[config.mk]
export PLATFORM = ihp-sg13g2
export DESIGN_NAME = reg_file_ctrl
export DESIGN_NICKNAME = d
export VERILOG_FILES = /design/src/rtl/reg_file_pkg.sv /design/src/rtl/reg_file_ctrl_rr_arbiter2.sv /design/src/rtl/reg_file_ctrl.sv
export SDC_FILE = /design/constraint.sdc
export NUM_CORES = 1
export LEC_CHECK = 0
export BUFFER_PORTS_ARGS = -buffer_cell sg13g2_buf_2
export CAP_MARGIN = 20
export CORE_MARGIN = 18
export CORE_UTILIZATION = 37
export DETAILED_ROUTE_END_ITERATION = 10
export PLACE_DENSITY = 0.69
export REMOVE_ABC_BUFFERS = 1
export SYNTH_ARGS = -nofsm -noshare
export SYNTH_HDL_FRONTEND = slang
export SYNTH_SLANG_ARGS = --single-unit
[constraint.sdc]
create_clock -name i_clock -period 2.15 [get_ports i_clock]
set_input_delay 0.1075 -clock i_clock [delete_from_list [all_inputs] [get_ports i_clock]]
set_output_delay 0.1075 -clock i_clock [all_outputs]
set_load 0.01 [all_outputs]
[src/rtl/reg_file_pkg.sv]
// Shared definitions for the register-file access controller.
package reg_file_pkg;

   localparam int DEF_LEVEL_BITS = 4;
   localparam int DEF_BYTE_BITS  = 4;

   typedef enum logic [2:0] {
      ST_IDLE = 3'd0,
      ST_ACC0 = 3'd1,
      ST_ACC1 = 3'd2,
      ST_WAIT = 3'd3,
      ST_DONE = 3'd4
   } state_t;

   // Requester ids; also the index into the arbiter's req/grant vectors
   localparam logic PORT_A = 1'b0;
   localparam logic PORT_B = 1'b1;

endpackage

[src/rtl/reg_file_ctrl_rr_arbiter2.sv]
// Two-way round-robin arbiter. On a tie, the port not granted last wins.
module rr_arbiter2
   import reg_file_pkg::*;
(
   input  logic       i_clock,
   input  logic       i_reset,
   input  logic [1:0] i_req,
   input  logic       i_advance,
   output logic [1:0] o_grant
);

   logic r_last_b;

   // One-hot grant from current requests and grant history
   always_comb begin
      o_grant = 2'b00;
      case (i_req)
         2'b01:   o_grant = 2'b01;
         2'b10:   o_grant = 2'b10;
         2'b11:   o_grant = r_last_b ? 2'b01 : 2'b10;
         default: o_grant = 2'b00;
      endcase
   end

   // Remember who was granted; history starts at B so A wins the first tie
   always_ff @(posedge i_clock) begin
      if (i_reset)
         r_last_b <= PORT_B;
      else if (i_advance && (|o_grant))
         r_last_b <= o_grant[1];
   end

endmodule

[src/rtl/reg_file_ctrl.sv]
// Sequences byte/word register accesses from two requesters onto a 256x8
// sync RAM (read data one cycle after address). Banks are selected by level.
//
//  state | meaning
//  IDLE  | arbitrate, latch winner's command
//  ACC0  | drive byte / high-byte address (and write data)
//  ACC1  | drive low-byte address; capture high read byte
//  WAIT  | capture last read byte into rdata
//  DONE  | done pulse to the granted port
module reg_file_ctrl
   import reg_file_pkg::*;
#(
   parameter int LEVEL_BITS = DEF_LEVEL_BITS,
   parameter int BYTE_BITS  = DEF_BYTE_BITS
)(
   input  logic                            i_clock,
   input  logic                            i_reset,
   input  logic                            i_a_req,
   input  logic                            i_a_we,
   input  logic                            i_a_word,
   input  logic [LEVEL_BITS-1:0]           i_a_level,
   input  logic [BYTE_BITS-1:0]            i_a_reg,
   input  logic [15:0]                     i_a_wdata,
   output logic                            o_a_done,
   input  logic                            i_b_req,
   input  logic                            i_b_we,
   input  logic                            i_b_word,
   input  logic [LEVEL_BITS-1:0]           i_b_level,
   input  logic [BYTE_BITS-1:0]            i_b_reg,
   input  logic [15:0]                     i_b_wdata,
   output logic                            o_b_done,
   output logic [15:0]                     o_rdata,
   output logic [LEVEL_BITS+BYTE_BITS-1:0] o_ram_addr,
   output logic                            o_ram_we,
   output logic [7:0]                      o_ram_wdata,
   input  logic [7:0]                      i_ram_rdata
);

   localparam int AW = LEVEL_BITS + BYTE_BITS;

   state_t                r_state;
   logic                  r_port;
   logic                  r_we;
   logic                  r_word;
   logic [LEVEL_BITS-1:0] r_level;
   logic [BYTE_BITS-1:0]  r_reg;
   logic [15:0]           r_wdata;
   logic [7:0]            r_hi;
   logic [15:0]           r_rdata;
   logic                  r_a_done;
   logic                  r_b_done;

   logic [1:0]            w_grant;
   logic                  w_advance;
   logic [AW-1:0]         w_byte_addr;
   logic [AW-1:0]         w_hi_addr;
   logic [AW-1:0]         w_lo_addr;

   assign w_advance   = (r_state == ST_IDLE);
   assign w_byte_addr = {r_level, r_reg};
   assign w_hi_addr   = {r_level, r_reg[BYTE_BITS-1:1], 1'b0};
   assign w_lo_addr   = {r_level, r_reg[BYTE_BITS-1:1], 1'b1};

   assign o_a_done = r_a_done;
   assign o_b_done = r_b_done;
   assign o_rdata  = r_rdata;

   rr_arbiter2 u_arb (
      .i_clock   (i_clock),
      .i_reset   (i_reset),
      .i_req     ({i_b_req, i_a_req}),
      .i_advance (w_advance),
      .o_grant   (w_grant)
   );

   // Access sequencer: latches the granted command and steps through RAM cycles
   always_ff @(posedge i_clock) begin
      if (i_reset) begin
         r_state  <= ST_IDLE;
         r_port   <= PORT_A;
         r_we     <= 1'b0;
         r_word   <= 1'b0;
         r_level  <= '0;
         r_reg    <= '0;
         r_wdata  <= '0;
         r_hi     <= '0;
         r_rdata  <= '0;
         r_a_done <= 1'b0;
         r_b_done <= 1'b0;
      end else begin
         r_a_done <= 1'b0;
         r_b_done <= 1'b0;
         case (r_state)
            ST_IDLE: begin
               if (|w_grant) begin
                  r_port  <= w_grant[1];
                  r_we    <= w_grant[1] ? i_b_we    : i_a_we;
                  r_word  <= w_grant[1] ? i_b_word  : i_a_word;
                  r_level <= w_grant[1] ? i_b_level : i_a_level;
                  r_reg   <= w_grant[1] ? i_b_reg   : i_a_reg;
                  r_wdata <= w_grant[1] ? i_b_wdata : i_a_wdata;
                  r_state <= ST_ACC0;
               end
            end
            ST_ACC0: begin
               if (r_word) begin
                  r_state <= ST_ACC1;
               end else if (r_we) begin
                  r_state  <= ST_DONE;
                  r_a_done <= (r_port == PORT_A);
                  r_b_done <= (r_port == PORT_B);
               end else begin
                  r_state <= ST_WAIT;
               end
            end
            ST_ACC1: begin
               // High byte is staged so rdata only changes when a read completes
               if (!r_we)
                  r_hi <= i_ram_rdata;
               if (r_we) begin
                  r_state  <= ST_DONE;
                  r_a_done <= (r_port == PORT_A);
                  r_b_done <= (r_port == PORT_B);
               end else begin
                  r_state <= ST_WAIT;
               end
            end
            ST_WAIT: begin
               r_rdata  <= r_word ? {r_hi, i_ram_rdata} : {8'h00, i_ram_rdata};
               r_state  <= ST_DONE;
               r_a_done <= (r_port == PORT_A);
               r_b_done <= (r_port == PORT_B);
            end
            ST_DONE: r_state <= ST_IDLE;
            default: r_state <= ST_IDLE;
         endcase
      end
   end

   // RAM strobes decoded from state; write is blocked in a reset cycle so an
   // aborted word write leaves the low byte untouched
   always_comb begin
      o_ram_addr  = '0;
      o_ram_we    = 1'b0;
      o_ram_wdata = 8'h00;
      case (r_state)
         ST_ACC0: begin
            o_ram_addr  = r_word ? w_hi_addr : w_byte_addr;
            o_ram_we    = r_we;
            o_ram_wdata = r_word ? r_wdata[15:8] : r_wdata[7:0];
         end
         ST_ACC1: begin
            o_ram_addr  = w_lo_addr;
            o_ram_we    = r_we;
            o_ram_wdata = r_wdata[7:0];
         end
         default: ;
      endcase
      if (i_reset)
         o_ram_we = 1'b0;
   end

endmodule

==> results of run 1 <==
final timing paths:
| path | endpoint | slack, ps | start | cells after the start |
|---|---|---|---|---|
| worst min register to register | o_a_done$_SDFF_PP0_ | 260 | r_port$_SDFFE_PP0P_ | 1 |
| worst max-delay path | o_ram_wdata[1] | 640 | r_state[0]$_SDFFE_PP0P_ | 6 |
| worst min-delay path | r_level[3]$_SDFFE_PP0P_ | 20 | i_a_level[3] | 3 |
| worst max register to register | r_wdata[7]$_SDFFE_PP0P_ | 730 | r_state[2]$_SDFFE_PP0P_ | 5 |
cell type report:
cell class | instances | area (um2)
Clock buffer | 17 | 392
Clock inverter | 7 | 38.1
Fill cell | 833 | 6820
Inverter | 26 | 142
Multi-Input combinational cell | 210 | 2100
Sequential cell | 57 | 2790
Tie cell | 57 | 414
Timing Repair Buffer | 142 | 1310
kinds of logic (layout without fill, tap and decap cells):
logic type / after synthesis / in the layout / share of synthesized area, %
other cells: 1 / 57 / 0.136
flops: 57 / 57 / 52.5
buf+inv: 52 / 192 / 7.95
simple gates: 116 / 116 / 20.3
compound gates: 94 / 94 / 19.1
per-layer routing:
layer	vias to the layer above	share of wire [%]	wire length, um	GRT usage [%]
Metal1	1493	-	-	-
Metal2	1194	51	6010	16.9
Metal3	30	47	5560	11.4
Metal4	0	1.6	183	0
Metal5	-	0	0	0
cell usage in the layout (no fill, tap or decap):
master,Yosys,layout
buf_2,8,98
dfrbpq_1,57,57
tiehi,1,57
nand2_1,44,44
inv_1,26,33
buf_1,11,33
a21oi_1,29,29
o21ai_1,29,29
nand3b_1,27,27
a221oi_1,26,26
buf_8,3,16
nor2_1,12,12
dlygate4sd3_1,0,11
and2_1,9,9
a22oi_1,9,9
nand3_1,9,9
nand2b_1,3,3
nand2b_2,2,2
nor2_2,2,2
or2_1,2,2
nor2b_2,2,2
nor2b_1,2,2
a21oi_2,1,1
nor3_2,1,1
nand2_2,1,1
buf_4,4,1
metrics by stage:
stage	instance area [um2]	util (%)	cells
floorplan	5440	-	350
global route	7180	51.3	516
CTS	7150	51.0	514
finish	7180	51.3	516
detailed placement	6570	46.9	481
global placement	6570	46.9	481
power breakdown:
group / total [W] / switching [W] / internal [W]
registers: 0.00194 / 0.000108 / 0.00183
clock network: 0.000881 / 0.000312 / 0.000569
logic: 0.000941 / 0.000562 / 0.000379
total: 0.00376 / 0.000981 / 0.00278
critical path, delay by kind of cell, from the launching register on:
| family | cells | cell delay, ps |
|---|---|---|
| buffers and inverters | 2 | 320 |
| flip-flops | 1 | 220 |
| AND/OR/NAND/NOR | 2 | 310 |
| AO/OA/AOI/OAI | 2 | 220 |
==> out/results.tsv, run 1 <==
stage	metric	value	unit
cts	clock_latency	330	ps
run	maxCapViolCount	0	
pwr	ir_drop	9.91	mV
cts	htreeDepth	4	
synthesis	synth-seq-area-share	52.5	%
critical_path	required	2040	ps
status	violations	fanout limit	
sta	setup_viol_count_final	0	
synthesis	synthCells	320	
die	die_x	156	um
finish	final_layout_size_suffix_gt1_share	24.0	%
global_route	antenna_found_initial	0	
sta	worst_pin_slew	263	ps
critical_path	worstSetupEndpointType	output port	
sta	slew_headroom	89.5	%
finish	nets	575	
cts	cts-root-buf	buf_4	
die	coreArea	14000	um2
synthesis	synthTopCellsByArea	dfrbpq_1 (53%), a221oi_1 (7.1%), nand3b_1 (6.4%)	
global_route	first_global_vias	2963	
sta	hold_viol	0	
min_path	hp-class	primary input to flop	
die	die_area	24300	um2
sta	post-route-worst-setup-slack	641	ps
detailed_routing	wirelength	11800	um
detailed_routing	drtAntennaViolNets	0	
synthesis	syn_area_per_cell	16.6	um2
pwr	power.leakage	458	nW
placed_design	gp_congestion	0.573	
cts	holdBufCountCts	9	
status	status	complete, but fails checks	
detailed_routing	post_drt_wl_per_cell	22.8	um
cts	cts_resized	0	
synthesis	synthTopCellsByCount	dfrbpq_1 (57), nand2_1 (44), a21oi_1 (29), o21ai_1 (29), nand3b_1 (27)	
synthesis	synthDistinctLibCells	25	
critical_path	critPathMaxStageDelay	220	ps
detailed_routing	first_pass_iters	4	
sta	fin_skew	3.45	ps
synthesis	synth_ff_type	dfrbpq_1	
die	tapCellCount	0	
die	rows	31	
critical_path	setup.worst_path.class	flop to output port	
die	die-height	156	um
sta	setup_tns	0	ps
sta	fmax	0.663	GHz
cts	numCtsBuffers	17	
placed_design	pre_cts_ws	728	ps
synthesis	ys_ff_latch	57	
placed_design	io_buffers	98	
sta	rsz0062_at_grt	no	
detailed_routing	drcViolationCount	0	
global_route	track_usage	6.92	%
global_route	grt_overflow_total	0	
cts	cts_post_setup_buffers_inserted	0	
sta	final_period_minus_worst_setup_slack	1510	ps
critical_path	path_max_fanout	8	
cts	numClockSinks	57	
finish	syn2layout_area_growth	35.0	%
synthesis	yosysMostFrequentCell	dfrbpq_1	
global_route	grt_max_degree	17	
synthesis	synth_top_area_share	52.5	%
cts	clkTransAtPathRegs	30	ps
pwr	p_per_area	523	nW/um2
global_route	grt_pass1_wl	18800	um
finish	diodes	0	
pwr	power.total	0.00376	W
sta	drv_fanout	1	
sta	fin_crit_sh	70.2	%
cts	cts_tree	done	
critical_path	cp_data_arrival_time	1400	ps
cts	clock_path_buffers	2	
synthesis	synth_warnings	1	
detailed_routing	vias	2717	
placed_design	dpl.hpwl	9370	um
sta	fin_hold_ws	21.1	ps
detailed_routing	first_iter_violations	170	
synthesis	synth_area	5320	um2
die	start_util	38.0	%
critical_path	crit_chain	nand2b_1 > o21ai_1 > buf_1 > a22oi_1 > nor2_1 > buf_2	
detailed_routing	via_per_inst	5.27	
critical_path	critPathLaunchType	flop	
sta	slew_viol_final	0	
critical_path	cp_slowest_cell	dfrbpq_1	
die	io_pins	99	
synthesis	yosysTopAreaCell	dfrbpq_1	
Power figures use the tool's default switching activity.
==> inputs of run 2 (changes only) <==
--- a/config.mk
+++ b/config.mk
@@ -10,7 +10,7 @@
 export CORE_MARGIN = 18
 export CORE_UTILIZATION = 37
 export DETAILED_ROUTE_END_ITERATION = 10
-export PLACE_DENSITY = 0.69
+export PLACE_DENSITY = 0.71
 export REMOVE_ABC_BUFFERS = 1
 export SYNTH_ARGS = -nofsm -noshare
 export SYNTH_HDL_FRONTEND = slang
==> constraint.sdc (replaced) <==
create_clock -name i_clock -period 1.23 [get_ports i_clock]
set_input_delay 0.0615 -clock i_clock [delete_from_list [all_inputs] [get_ports i_clock]]
set_output_delay 0.0615 -clock i_clock [all_outputs]
set_load 0.01 [all_outputs]
==> run 2 against run 1 <==
Against the previous run: combinational power is 110% higher; via count is 8.8% higher; cell count up 6.8%; count of clock-buffer cells in the layout unchanged; worst hold slack worse by 7.6 ps; critical path type unchanged; sequential power rose by 75%; non-clock buffer count is 35 higher; largest cell class unchanged; sequential share of layout area fell by 2.3 points; largest power group unchanged; setup slack got worse by 630 ps; clock skew down 0.58 ps; the run still ends with fanout limit unresolved.
==> out/results.tsv, run 2 (synthesis results as in run 1) <==
stage	metric	value	unit	change
status	status	complete, but fails checks		
status	violations	fanout limit		
sta	slew_headroom	89.7	%	+0.19 points
critical_path	timing.rr.start	r_state[1]$_SDFFE_PP0P_		
placed_design	io_buffers	98		unchanged
sta	final_period_minus_worst_setup_slack	1220	ps	
die	rows	31		unchanged
pwr	seqPwrFrac	49.5	%	-2.0 points
global_route	grt_overflow_total	0		unchanged
die	io_pins	99		unchanged
detailed_routing	drt-metal2-wl	6630	um	+10%
cts	numClockSinks	57		unchanged
die	tapCellCount	0		unchanged
cts	cts_tree	done		
detailed_routing	first_pass_iters	4		unchanged
global_route	antenna_found_initial	0		unchanged
cts	clkTransAtPathRegs	30	ps	about the same
critical_path	setup.worst_path.class	flop to output port		
pwr	power.total	0.00685	W	+82%
global_route	grt_pass1_wl	20600	um	+9.4%
cts	clock_latency	320	ps	about the same
finish	final_common_cell	buf_2		
global_route	grt_max_degree	17		unchanged
critical_path	path_max_fanout	3		-5
sta	worst_pin_slew	258	ps	-4.66 ps
sta	hold_viol	0		unchanged
cts	cts-root-buf	buf_4		
pwr	power.leakage	444	nW	-3.1%
sta	drv_fanout	1		unchanged
detailed_routing	drcViolationCount	0		unchanged
pwr	power.switching	0.00182	W	+85%
detailed_routing	route.metal4.wl	328	um	+79%
detailed_routing	first_iter_violations	140		-18%
detailed_routing	via_per_inst	5.37		+1.9%
finish	final.fill_count	793		-4.8%
detailed_routing	route.metal3.wl	6040	um	+8.6%
detailed_routing	wirelength	13000	um	+11%
finish	final_util	54.6	%	+3.3 points
finish	final_layout_size_suffix_gt1_share	25.0	%	+1.0 points
finish	final_area	7640	um2	+6.4%
critical_path	timing.rr.end	r_reg[1]$_SDFFE_PP0P_		
critical_path	cp_data_arrival_time	1160	ps	-240 ps
pwr	p_per_area	897	nW/um2	+71%
critical_path	crit_start	r_state[1]$_SDFFE_PP0P_		
global_route	first_global_vias	3197		+7.9%
detailed_routing	drtAntennaViolNets	0		unchanged
cts	clock_path_buffers	2		unchanged
die	start_util	38.0	%	unchanged
global_route	track_usage	7.54	%	+0.62 points
placed_design	dpl.hpwl	10100	um	+7.6%
critical_path	r2r_cells	6		+1
cts	htreeDepth	4		unchanged
sta	fin_skew	2.87	ps	-0.579 ps
pwr	power.internal	0.00504	W	+81%
placed_design	dpl_cell_area	6640	um2	+1.0%
die	die-height	156	um	unchanged
finish	diodes	0		unchanged
finish	nets	610		+6.1%
finish	final_cell_mix	buf_2 (106), tiehi (57), dfrbpq_1 (55)		
critical_path	required	1170	ps	-870 ps
placed_design	gp_congestion	0.587		+2.4%
critical_path	critPathLaunchType	flop		
critical_path	endpoint	o_ram_wdata[3]		
pwr	clkPwrFrac	22.4	%	-1.0 points
die	coreArea	14000	um2	unchanged
critical_path	r2r_slack	120	ps	-610 ps
pwr	combPwrFrac	28.1	%	+3.1 points
pwr	swShare	26.5	%	+0.38 points
die	die_x	156	um	unchanged
sta	slew_viol_final	0		unchanged
sta	fin_crit_sh	99.3	%	
sta	fin_hold_ws	13.5	ps	-7.55 ps
run	maxCapViolCount	0		unchanged
sta	rsz0062_at_grt	yes		
sta	setup_viol_count_final	0		unchanged
min_path	hp-class	primary input to flop		
critical_path	worstSetupEndpointType	output port		
detailed_routing	post_drt_wl_per_cell	23.6	um	+3.5%
die	die_area	24300	um2	unchanged
detailed_routing	vias	2957		+8.8%
sta	fmax	0.819	GHz	
pwr	ir_drop	7.34	mV	-26%
finish	syn2layout_area_growth	43.7	%	
cts	numCtsBuffers	17		unchanged
run 2: cell count changes in the layout (fill, tap and decap cells not counted), moves of 2 or more:
cell,delta
buf_1,+8
buf_2,+8
buf_8,+2
dfrbpq_1,-2
dfrbpq_2,+2
dlygate4sd3_1,+16
run 2: metal layers:
metal	vias to the layer above	share of wire (%)	GRT usage [%]
Metal3	69	46	12.5
Metal1	1562	-	-
Metal2	1326	51	18.3
Metal4	0	2.5	0
Metal5	-	0	0
run 2: worst max-delay path: stages, from the launching register on:
cell	delay, ps
dfrbpq_2	180
nand2b_2	110
buf_2	90
nor2_2	100
buf_2	120
a22oi_1	70
nor2_1	60
buf_2	100
run 2: worst min-delay path by stage:
stage                    from                 endpoint  slack (ps)  cells past startpoint
2_1_floorplan         i_reset  o_rdata[0]$_SDFFE_PP0P_         110                      1
3_3_place_gp   i_ram_rdata[4]  o_rdata[4]$_SDFFE_PP0P_         240                      3
3_5_place_dp   i_ram_rdata[6]     r_hi[6]$_SDFFE_PP0P_         250                      3
4_1_cts            i_a_reg[3]    r_reg[3]$_SDFFE_PP0P_           1                      3
5_1_grt            i_a_reg[3]    r_reg[3]$_SDFFE_PP0P_           7                      3
6_report           i_a_reg[2]    r_reg[2]$_SDFFE_PP0P_          10                      3
run 2: power by group through the flow:
| stage | combinational, W | sequential (W) | clock, W |
|---|---|---|---|
| 2_1_floorplan | 0.000945 | 0.00338 | 0 |
| 3_3_place_gp | 0.00163 | 0.00341 | 0 |
| 3_5_place_dp | 0.00168 | 0.00342 | 0 |
| 4_1_cts | 0.00188 | 0.00339 | 0.00158 |
| 5_1_grt | 0.00215 | 0.00343 | 0.00168 |
| 6_report | 0.00193 | 0.00339 | 0.00153 |
run 2: final cells by class:
type / instances / area, um2 / share of cell area (%)
tie cells: 57 / 414 / 5.41
clock inverters: 7 / 38.1 / 0.499
repair buffers: 177 / 1760 / 23.1
clock buffers: 17 / 392 / 5.13
flip-flops and latches: 57 / 2800 / 36.6
inverters: 26 / 142 / 1.85
multi-input cells: 210 / 2100 / 27.5
run 2: repair_timing:
action / CTS / global route
hold buffers: 27 / 0
gates resized for setup: 6 / 8
setup buffers: 10 / 1
endpoints found under the hold margin: 36 / 0
endpoints found under the setup margin: 16 / 25
pin swaps: 6 / 10
run 2: metrics by stage:
step | TNS, ps | setup WS [ps] | std cells
final | 0 | 8.36 | 551
after global routing | -864 | -92.9 | 551
after CTS | -73.3 | -25.8 | 551
after detailed placement | 0 | 105 | 490
after global placement | 0 | 162 | 490
after floorplan | -15250 | -569 | 350
==> inputs of run 3 (changes only) <==
--- a/config.mk
+++ b/config.mk
@@ -5,12 +5,12 @@
 export SDC_FILE = /design/constraint.sdc
 export NUM_CORES = 1
 export LEC_CHECK = 0
-export BUFFER_PORTS_ARGS = -buffer_cell sg13g2_buf_2
 export CAP_MARGIN = 20
 export CORE_MARGIN = 18
 export CORE_UTILIZATION = 37
 export DETAILED_ROUTE_END_ITERATION = 10
-export PLACE_DENSITY = 0.71
+export DONT_BUFFER_PORTS = 1
+export PLACE_DENSITY = 0.63
 export REMOVE_ABC_BUFFERS = 1
 export SYNTH_ARGS = -nofsm -noshare
 export SYNTH_HDL_FRONTEND = slang
==> run 3 against run 2 <==
Against the previous run: the run ends with hold timing, fanout limit unresolved; sequential power about the same; die area did not move; sequential cell count stayed put; first-iteration DRC count is 17% higher; via count fell by 7.2%; critical path type unchanged.
==> out/results.tsv, run 3 (synthesis results as in run 1) <==
stage	metric	value	unit	change
die	start_util	38.0	%	unchanged
global_route	grt_max_degree	56		+39
critical_path	cp_slowest_cell	dfrbpq_2		
detailed_routing	via_per_inst	5.77		+7.5%
cts	cts_tree	done		
pwr	ir_drop	7.40	mV	+0.82%
global_route	grt_overflow_total	0		unchanged
detailed_routing	first_iter_violations	164		+17%
global_route	first_global_vias	2531		-21%
pwr	power.leakage	470	nW	+5.8%
critical_path	critPathLaunchType	flop		
sta	setup_viol_count_final	0		unchanged
cts	clock_latency	330	ps	about the same
sta	slew_viol_final	0		unchanged
cts	clock_path_buffers	2		unchanged
finish	nets	535		-12%
critical_path	setup.worst_path.class	flop to output port		
sta	setup_tns	0	ps	unchanged
placed_design	gp_congestion	0.566		-3.6%
die	die-height	156	um	unchanged
sta	fmax	0.847	GHz	+3.5%
placed_design	dpl_cell_area	5650	um2	-15%
placed_design	dp.cells	377		-23%
run	maxCapViolCount	0		unchanged
critical_path	required	1170	ps	about the same
finish	diodes	0		unchanged
status	violations	hold timing, fanout limit		
cts	numCtsBuffers	17		unchanged
finish	final_layout_size_suffix_gt1_share	9.87	%	-15 points
global_route	grt_pass1_wl	17000	um	-18%
global_route	antenna_found_initial	0		unchanged
critical_path	r2r_slack	110	ps	about the same
critical_path	worstSetupEndpointType	output port		
detailed_routing	post_drt_wl_per_cell	26.2	um	+11%
critical_path	critPathMaxStageDelay	190	ps	about the same
critical_path	critical_path.top_delay_family	simple AND/OR/NAND/NOR gates		
critical_path	worstPathBufferInverterCount	2		-1
critical_path	crit_chain	nand2b_2 > buf_2 > nor2_2 > buf_2 > a22oi_1 > nor2_2		
pwr	power.switching	0.00179	W	-1.7%
detailed_routing	vias	2745		-7.2%
die	die_x	156	um	unchanged
finish	syn2layout_area_growth	37.5	%	
finish	fin_cells	476		-14%
status	status	complete, but fails checks		
sta	worst_pin_slew	514	ps	+256 ps
pwr	p_per_area	923	nW/um2	+2.9%
sta	fin_skew	2.80	ps	-0.0713 ps
placed_design	io_buffers	0		-100%
finish	final_common_cell	dlygate4sd3_1		
pwr	seqPwrFrac	50.4	%	+0.9 points
finish	final_area	7310	um2	-4.3%
detailed_routing	wirelength	12500	um	-4.0%
critical_path	cp_data_arrival_time	1120	ps	-40 ps
die	io_pins	99		unchanged
cts	htreeDepth	4		unchanged
sta	fin_hold_ws	-16.0	ps	-29.5 ps
sta	final_period_minus_worst_setup_slack	1180	ps	-40.8 ps
pwr	power.internal	0.00496	W	-1.5%
detailed_routing	drcViolationCount	0		unchanged
cts	cts-root-buf	buf_4		
min_path	hp-class	primary input to flop		
sta	slew_headroom	79.5	%	-10 points
sta	fin_crit_sh	96.0	%	-3.3 points
placed_design	dpl.hpwl	8420	um	-17%
global_route	track_usage	6.41	%	-1.1 points
sta	drv_fanout	3		+2
die	tapCellCount	0		unchanged
die	coreArea	14000	um2	unchanged
sta	rsz0062_at_grt	yes		
sta	hold_viol	3		+3
cts	numClockSinks	57		unchanged
pwr	combPwrFrac	26.8	%	-1.3 points
pwr	swShare	26.5	%	-0.028 points
cts	clkTransAtPathRegs	30	ps	about the same
detailed_routing	drtAntennaViolNets	0		unchanged
finish	final_cell_mix	dlygate4sd3_1 (63), tiehi (57), dfrbpq_1 (55)		
finish	final_util	52.2	%	-2.4 points
pwr	clkPwrFrac	22.8	%	+0.4 points
die	rows	31		unchanged
die	die_area	24300	um2	unchanged
critical_path	path_max_fanout	4		+1
detailed_routing	first_pass_iters	4		unchanged
==> run 3: cell types whose count changed in the layout (fill, tap and decap cells not counted) <==
| cell | delta |
|---|---|
| a21oi_2 | +1 |
| nor2_1 | -7 |
| buf_16 | +1 |
| buf_1 | -12 |
| nor2_2 | +7 |
| a21oi_1 | -1 |
| dlygate4sd3_1 | +36 |
| buf_2 | -100 |
==> run 3: path summary, 6_finish.rpt <==
path / start / cells past startpoint / endpoint
worst min register to register: r_port$_SDFFE_PP0P_ / 1 / o_a_done$_SDFF_PP0_
worst max-delay path: r_state[1]$_SDFFE_PP0P_ / 6 / o_ram_wdata[5]
worst min-delay path: i_b_level[0] / 3 / r_level[0]$_SDFFE_PP0P_
worst max register to register: u_arb.r_last_b$_SDFFE_PP1P_ / 5 / r_reg[3]$_SDFFE_PP0P_
==> run 3: through the flow <==
step                setup slack (ps)  power (W)
floorplan                       -569    0.00432
global placement                 212    0.00483
detailed placement               144    0.00487
CTS                             3.08    0.00652
global route                   -33.5    0.00713
finish                          49.2    0.00675
==> run 3: final cells by class <==
class / count / area, um2
Clock buffer: 17 / 392
Tie cell: 57 / 414
Multi-Input combinational cell: 210 / 2130
Fill cell: 774 / 6690
Timing Repair Buffer: 102 / 1400
Inverter: 26 / 142
Sequential cell: 57 / 2800
Clock inverter: 7 / 38.1
==> run 3: repair_timing <==
| item | CTS | global route |
|---|---|---|
| setup buffers | 7 | 4 |
| hold endpoints to repair | 55 | 56 |
| gates cloned | 0 | 0 |
| pin swaps | 1 | 9 |
| hold buffers | 1 | 63 |
| endpoints found under the setup margin | 16 | 19 |
| resized for setup | 10 | 8 |
==> run 3: layer usage <==
metal | up-vias | global-route usage, % | wire length, um
Metal1 | 1413 | - | -
Metal2 | 1246 | 15.7 | 6460
Metal3 | 86 | 10.5 | 5710
Metal4 | 0 | 0 | 314
Metal5 | - | 0 | 0
==> run 3: power by group through the flow <==
stage / Sequential, W / Clock (W) / Combinational (W)
final: 0.00340 / 0.00154 / 0.00181
after global routing: 0.00345 / 0.00167 / 0.00202
after CTS: 0.00340 / 0.00158 / 0.00153
after detailed placement: 0.00343 / 0 / 0.00144
after global placement: 0.00341 / 0 / 0.00142
after floorplan: 0.00338 / 0 / 0.000945
==> run 3: worst register-to-register path, delay by kind of cell, from the launching register on <==
kind | cells | stage delay [ps]
DFF | 1 | 200
AOI/OAI and AO/OA | 2 | 280
and+or+nand+nor | 2 | 240
buffers and inverters | 1 | 240
